===== src/rtl/usb_tx_pkg.sv =====
// Shared PHY-layer types for the USB transmitter: line states, FSM states and
// the NRZI helper used when putting the next bit on the line.
package types;

    typedef enum logic [1:0] {
        SE0 = 2'b00,
        J   = 2'b01,
        K   = 2'b10
    } d_port_t;

    typedef enum logic [2:0] {
        ST_IDLE = 3'd0,
        ST_SYNC = 3'd1,
        ST_DATA = 3'd2,
        ST_EOP0 = 3'd3,
        ST_EOP1 = 3'd4,
        ST_EOP2 = 3'd5
    } tx_state_t;

    // Sent LSB first: seven zeros then a one.
    localparam logic [7:0] SYNC_PATTERN = 8'b1000_0000;
    localparam logic [2:0] STUFF_LIMIT  = 3'd6;
    localparam logic [2:0] LAST_BIT     = 3'd7;

    // NRZI: a 0 toggles J<->K, a 1 holds the current line state.
    function automatic d_port_t nrzi_next(input d_port_t cur, input logic bit_v);
        d_port_t nxt;
        if (bit_v) begin
            nxt = cur;
        end else begin
            nxt = (cur == J) ? K : J;
        end
        return nxt;
    endfunction

endpackage


===== src/rtl/usb_tx.sv =====
// USB low/full-speed transmitter: SYNC, LSB-first bit-stuffed NRZI data, EOP.
// All line state advances only on clk_en (bit-rate) cycles.
module usb_tx
    import types::*;
(
    input  logic          clk,
    input  logic          reset,
    input  logic          clk_en,
    input  logic [7:0]    data,
    input  logic          tx_valid,
    output logic          tx_ready,
    output types::d_port_t d_o,
    output logic          oe,
    output logic          busy
);

    tx_state_t r_state;
    logic [2:0] r_bit_cnt;
    logic [2:0] r_ones;
    logic [7:0] r_shift;
    d_port_t    r_line;
    logic       r_oe;
    logic       r_busy;

    tx_state_t w_state;
    logic [2:0] w_bit_cnt;
    logic [2:0] w_ones;
    logic [7:0] w_shift;
    d_port_t    w_line;
    logic       w_oe;
    logic       w_busy;
    logic       w_ready;
    logic       w_send;
    logic       w_bit;
    logic       w_stuff_due;

    // Next-state, next-line and handshake logic.
    always_comb begin
        w_state     = r_state;
        w_bit_cnt   = r_bit_cnt;
        w_ones      = r_ones;
        w_shift     = r_shift;
        w_line      = r_line;
        w_oe        = r_oe;
        w_busy      = r_busy;
        w_ready     = 1'b0;
        w_send      = 1'b0;
        w_bit       = 1'b0;
        w_stuff_due = (r_ones == STUFF_LIMIT);

        if (clk_en) begin
            case (r_state)
                ST_IDLE: begin
                    if (tx_valid) begin
                        w_state   = ST_SYNC;
                        w_bit_cnt = 3'd0;
                        w_ones    = 3'd0;
                        w_send    = 1'b1;
                        w_bit     = SYNC_PATTERN[0];
                        w_oe      = 1'b1;
                        w_busy    = 1'b1;
                    end else begin
                        w_line = J;
                        w_oe   = 1'b0;
                        w_busy = 1'b0;
                    end
                end
                ST_SYNC, ST_DATA: begin
                    // A pending stuff bit goes out first; the byte position is held.
                    if (r_state == ST_DATA && w_stuff_due) begin
                        w_send = 1'b1;
                        w_bit  = 1'b0;
                    end else if (r_bit_cnt == LAST_BIT) begin
                        if (tx_valid) begin
                            w_ready   = 1'b1;
                            w_state   = ST_DATA;
                            w_bit_cnt = 3'd0;
                            w_send    = 1'b1;
                            w_bit     = data[0];
                            w_shift   = {1'b0, data[7:1]};
                        end else begin
                            w_state = ST_EOP0;
                            w_line  = SE0;
                        end
                    end else if (r_state == ST_SYNC) begin
                        w_send    = 1'b1;
                        w_bit     = SYNC_PATTERN[r_bit_cnt + 3'd1];
                        w_bit_cnt = r_bit_cnt + 3'd1;
                    end else begin
                        w_send    = 1'b1;
                        w_bit     = r_shift[0];
                        w_shift   = {1'b0, r_shift[7:1]};
                        w_bit_cnt = r_bit_cnt + 3'd1;
                    end
                end
                ST_EOP0: begin
                    w_state = ST_EOP1;
                    w_line  = SE0;
                end
                ST_EOP1: begin
                    w_state = ST_EOP2;
                    w_line  = J;
                end
                ST_EOP2: begin
                    w_state = ST_IDLE;
                    w_line  = J;
                    w_oe    = 1'b0;
                    w_busy  = 1'b0;
                end
                default: begin
                    w_state = ST_IDLE;
                    w_line  = J;
                    w_oe    = 1'b0;
                    w_busy  = 1'b0;
                end
            endcase

            if (w_send) begin
                w_line = nrzi_next(r_line, w_bit);
                w_ones = w_bit ? (r_ones + 3'd1) : 3'd0;
            end else begin
                w_ones = w_ones;
            end
        end else begin
            w_ready = 1'b0;
        end
    end

    // State and line registers; reset returns the line to idle J without EOP.
    always_ff @(posedge clk) begin
        if (reset) begin
            r_state   <= ST_IDLE;
            r_bit_cnt <= 3'd0;
            r_ones    <= 3'd0;
            r_shift   <= 8'd0;
            r_line    <= J;
            r_oe      <= 1'b0;
            r_busy    <= 1'b0;
        end else begin
            r_state   <= w_state;
            r_bit_cnt <= w_bit_cnt;
            r_ones    <= w_ones;
            r_shift   <= w_shift;
            r_line    <= w_line;
            r_oe      <= w_oe;
            r_busy    <= w_busy;
        end
    end

    assign tx_ready = w_ready;
    assign d_o      = r_line;
    assign oe       = r_oe;
    assign busy     = r_busy;

endmodule


===== config.mk =====
export PLATFORM = asap7
export DESIGN_NAME = usb_tx
export DESIGN_NICKNAME = d
export VERILOG_FILES = /design/src/rtl/usb_tx_pkg.sv /design/src/rtl/usb_tx.sv
export SDC_FILE = /design/constraint.sdc
export NUM_CORES = 1
export LEC_CHECK = 0
export ABC_CLOCK_PERIOD_IN_PS = 570
export BUFFER_PORTS_ARGS = -buffer_cell BUFx2_ASAP7_75t_R
export CORE_MARGIN = 1.2
export CORE_UTILIZATION = 29
export CORNER = WC
export DETAILED_ROUTE_END_ITERATION = 16
export HOLD_SLACK_MARGIN = 5.0
export PLACE_DENSITY_LB_ADDON = 0.05
export REMOVE_ABC_BUFFERS = 1
export SLEW_MARGIN = 15
export SYNTH_ARGS = -nofsm -noshare
export SYNTH_HDL_FRONTEND = slang
export SYNTH_SLANG_ARGS = --single-unit

===== constraint.sdc =====
# times in ps, capacitances in fF
create_clock -name clk -period 570 [get_ports clk]
set_input_delay 57 -clock clk [delete_from_list [all_inputs] [get_ports clk]]
set_output_delay 57 -clock clk [all_outputs]
set_load 3 [all_outputs]

# After elaboration in Yosys (flattened, before gate mapping)

Memory sizes are Yosys's and may differ from the RTL's.
Cells that the tools add are included.
W data, S select, Z words.

Flip-flop bits (word level): 20
Bits in read-only memories: 8
Output and inout port bits: 5
Memories: 1

Memory list:

| memory          | words | width | read ports | clocked after memory_dff | write ports | line         | RTL |
|---|---|---|---|---|---|---|---|
| (no name shown) | 8     | 1     | 1          | 0                        | 0           | usb_tx.sv:87 | `w_bit = SYNC_PATTERN[r_bit_cnt + 3'd1];` |

Add/subtract/negate cells: 2
Order comparisons: 1
Equal/unequal tests: 17
Muxes and demuxes: 41
Bitwise gates (word level): 2
Reductions and logical operators: 13

Operators by type and width:

| kind                  | number |
|---|---|
| $mux W3               | 10 |
| $mux W8               | 3 |
| $mux W1               | 16 |
| $mux W2               | 7 |
| $ne A2 B2 Y1 const B  | 6 |
| $ne A3 B3 Y1 const B  | 4 |
| $pmux W3 S4           | 1 |
| $eq A3 B3 Y1 const B  | 3 |
| $add A3 B1 Y3 const B | 2 |
| $eq A3 B2 Y1 const B  | 2 |
| $pmux W2 S3           | 1 |
| $pmux W3 S2           | 1 |
| $reduce_and A3 Y1     | 2 |
| $reduce_and A6 Y1     | 1 |
| $reduce_bool A2 Y1    | 3 |
| $reduce_and A5 Y1     | 1 |
| $lt A3 B4 Y1 const B  | 1 |
| $pmux W1 S2           | 2 |
| $reduce_and A4 Y1     | 1 |
| $reduce_or A4 Y1      | 1 |
| $eq A3 B1 Y1 const B  | 1 |
| $logic_not A3 Y1      | 1 |
| $eq A2 B1 Y1 const B  | 1 |
| $not A1 Y1            | 2 |
| 3 further kinds       | 3 |

# Depth between registers and ports, before layout

Depth after elaboration: 10
Mapped depth: 9
Depth with buffers taken out: 6

# Least setup slack after synthesis

No wires, ideal clock.

Path kind: reg2reg
Start: register r_bit_cnt[1]
End: register r_shift[4]
Arrival time: 420.7 ps
Required time: 543.1 ps
Path slack: 122.5 ps
Cell stages (with the launch flop): 9
Period minus slack after synthesis: 447.5 ps
Path through: DFFHQNx1 > OR3x1 > BUFx6f > AND2x4 > OR4x2 > BUFx6f > NAND2x1 > OA211x2 > BUFx6f

Longest elaborated chain between the ends: 3

Ends and longest elaborated chain:

| what                               | line          | RTL |
|---|---|---|
| start, declared                    | usb_tx.sv:18  | `logic [2:0] r_bit_cnt;` |
| start signal, assigned             | usb_tx.sv:141 | `r_bit_cnt <= w_bit_cnt;` |
| $eq A3 B3 Y1 (*)                   | usb_tx.sv:73  | `end else if (r_bit_cnt == LAST_BIT) begin` |
| $ne A2 B2 Y1 (no source line)      | --            |  |
| $reduce_and A5 Y1 (no source line) | --            |  |
| end signal, assigned               | usb_tx.sv:143 | `r_shift <= w_shift;` |
| end, declared                      | usb_tx.sv:20  | `logic [7:0] r_shift;` |

Every way passes the cells marked *; elsewhere a longest branch is shown, timed or not.
A chain may end at the register's enable or synchronous reset.

# Worst setup path in the final report

Start: register r_state[0]
End: output tx_ready

Longest elaborated chain between the ends: 5

Ends and longest elaborated chain:

| what                   | line                       | RTL |
|---|---|---|
| start, declared        | usb_tx.sv:17               | `tx_state_t r_state;` |
| start signal, assigned | usb_tx.sv:140              | `r_state <= w_state;` |
| $eq A3 B2 Y1           | usb_tx.sv:52, usb_tx.sv:70 |  |
| $logic_and A1 B1 Y1    | usb_tx.sv:70               | `if (r_state == ST_DATA && w_stuff_due) begin` |
| $mux W1                | usb_tx.sv:70               |  |
| $mux W1 (*)            | usb_tx.sv:52               | `case (r_state)` |
| $mux W1 (*)            | usb_tx.sv:51               | `if (clk_en) begin` |
| end, declared          | usb_tx.sv:11               | `output logic tx_ready,` |

Marked as above.

==> metrics.txt <==
status=finished clean; Layout area overhead=7.17%; fraction of layout cells with a size suffix above 1=34.3%; register area=5.54 µm²; Post-CTS Resized=0; Die Y=10.6 µm; Fmax achieved=1970 MHz; Synth Cell Area=19.5 µm²; clk slew on worst S/H paths=58 ps; synth warn=1; CTS Buf Count=3; unrepaired setup endpoints after global routing=no; initial DRC count=22; hold_buf cts=0; Die Width=10.6 µm; DRT Wirelength=384 µm; Bufs and invs on worst path=1; power density over cell area=5040 nW/µm²; Critical Path AT=451 ps; highest-count cells in the layout ignoring fill and taps=BUFx2, NAND2x1, DFFHQNx1; Reg2Reg Depth=6; Min-Delay Path Class=input pin to flop; Unique masters post-synth=35; Reg2Reg Launch Point=r_state[1]; Tmin final=508 ps; post-synthesis cell count=162; detailed-route via count=1398; DRT antenna net count=0; peak supply drop=872 µV; Seq/Total Area, Yosys=28.4%; # IOs=17; final period utilization=89.1%; Setup crit end=tx_ready; CP endpoint kind=output pin; vias in the first global route=1327; Yosys reg bits=19; Synth async-reset ratio=0%; ANT cells=0; HPWL Detailed=288 µm; critical path class=flop to output pin; grt M3 use=8.20%; syn_area_per_cell=0.121 µm²; hold_ws=15.9 ps; commonest non-fill, non-tap cell in the layout=BUFx2; core area=63.8 µm²; Fin Setup TNS=0 ps; Multi-input gate area=11.1 µm²; GRT Util Overall=4.29%; Port Buffers=16; Leak=250 nW; top cell type's share of synthesized area=28.4%; Worst-Skew Late Latency=71 ps; nets@finish=179; Rows=29; Reg2Reg Setup Slack=93 ps; postcts setup bufs=0; CP required=513 ps; CP max stage cell=DFFHQNx1; Worst Setup Start Kind=flop; fillcell total=338; initial core utilization=30.6%; M4 usage=1.41%; max_slew headroom=45.3%; Fin Clk Skew=7.44 ps; Critical R2R Capture=r_ones[2]; Levels on crit path=5; first-pass GRT wire length=615 µm; count of final hold-check violations=0; Crit. Startpoint=r_state[0]; setup violators final=0; post-route setup slack=62.0 ps; Synth area leaders=DFFHQNx1, NAND2x1, OA211x2; worst-path fanout max=11; Worst Tran Pin Value=175 ps; total chip power=0.000106 W; Max Cap Viol=0; Crit path max-delay family=flip-flops; Worst path max stage delay=146 ps; CTS H-tree depth=1; drt via density=6.24; largest net degree at the start of global routing=17; Num Clock Sinks=19; top_reg_cell synth=DFFHQNx1; Post-route DRC=0; dpl ws=98.4 ps; total die area=112 µm²; clock tree root driver cell=BUFx2; WL/cell=1.71 µm; CP Cell Sequence=AND4x1 > AO21x2 > NOR2x1 > AND3x1 > BUFx2; GR peak layer=M2; M2 usage=9.86%; CTS tree=done; post-synth top area cell=DFFHQNx1; Clock Tree Buf Depth=2; placer congestion estimate=0.512; overflow left after global routing=0; DRT Pass-1 Iters=4; Slew Limit Fails=0
state kept, by name, indices dropped and copies added (netlist names):
register	flops
r_bit_cnt	3
r_shift	7
d_o	2
r_ones	3
r_state	3
busy	1
metrics by stage:
| stage | util (%) | cells | area (µm²) |
|---|---|---|---|
| global placement | 32.1 | 220 | 20.5 |
| global route | 32.8 | 224 | 20.9 |
| CTS | 32.8 | 224 | 20.9 |
| detailed placement | 32.1 | 220 | 20.5 |
| finish | 32.8 | 224 | 20.9 |
| floorplan | - | 144 | 17.5 |
layer usage:
layer	wire, µm	up-vias
M1	-	563
M4	25	16
M2	172	747
M5	11	0
M7	0	-
M3	175	72
M6	0	0
cells by family (layout without fill, tap and decap cells):
| group | Yosys count | count (layout) | synth area share, % |
|---|---|---|---|
| flops | 19 | 19 | 28.4 |
| fa+ha+maj | 1 | 1 | 0.672 |
| xor+xnor | 2 | 2 | 1.64 |
| compound gates | 49 | 49 | 27.9 |
| simple gates | 55 | 55 | 26.7 |
| buf+inv | 36 | 40 | 14.7 |
synthesized netlist by cell type (2+ instances only):
library cell / number
DFFHQNx1: 19
NAND2x1: 19
INVx1: 17
AO21x1: 12
OA211x2: 11
OA21x2: 10
AND3x1: 8
BUFx2: 7
NOR2x1: 7
AOI21x1: 6
BUFx6f: 5
AND2x2: 4
BUFx3: 4
OR3x1: 4
OR4x1: 4
AND2x4: 2
AND4x1: 2
AO32x1: 2
OAI21x1: 2
OR4x2: 2
how the worst min path moves through the flow:
stage / cells past startpoint / to / from / slack, ps
6_report: 2 / d_o[1] / reset / 16
5_1_grt: 2 / d_o[1] / reset / 15
4_1_cts: 2 / d_o[1] / reset / 14
3_5_place_dp: 3 / r_shift[6] / r_shift[6] / 104
3_3_place_gp: 3 / r_shift[6] / r_shift[6] / 103
2_1_floorplan: 1 / d_o[1] / reset / 48
where the power goes:
part           switching (W)  total [W]  internal (W)  leakage (nW)
combinational      0.0000203  0.0000413     0.0000208           193
sequential        0.00000545  0.0000439     0.0000384          50.3
clock              0.0000103  0.0000203     0.0000100          7.07
total              0.0000361   0.000106     0.0000692           250
cell type report:
type                    instances  share of cell area (%)
well taps                      58                    8.08
clock buffers                   4                    2.02
repair buffers                 18                    6.27
inverters                      18                    4.04
multi-input cells             107                    53.1
flip-flops and latches         19                    26.5
No activity file was read; power rests on OpenSTA's default activity.
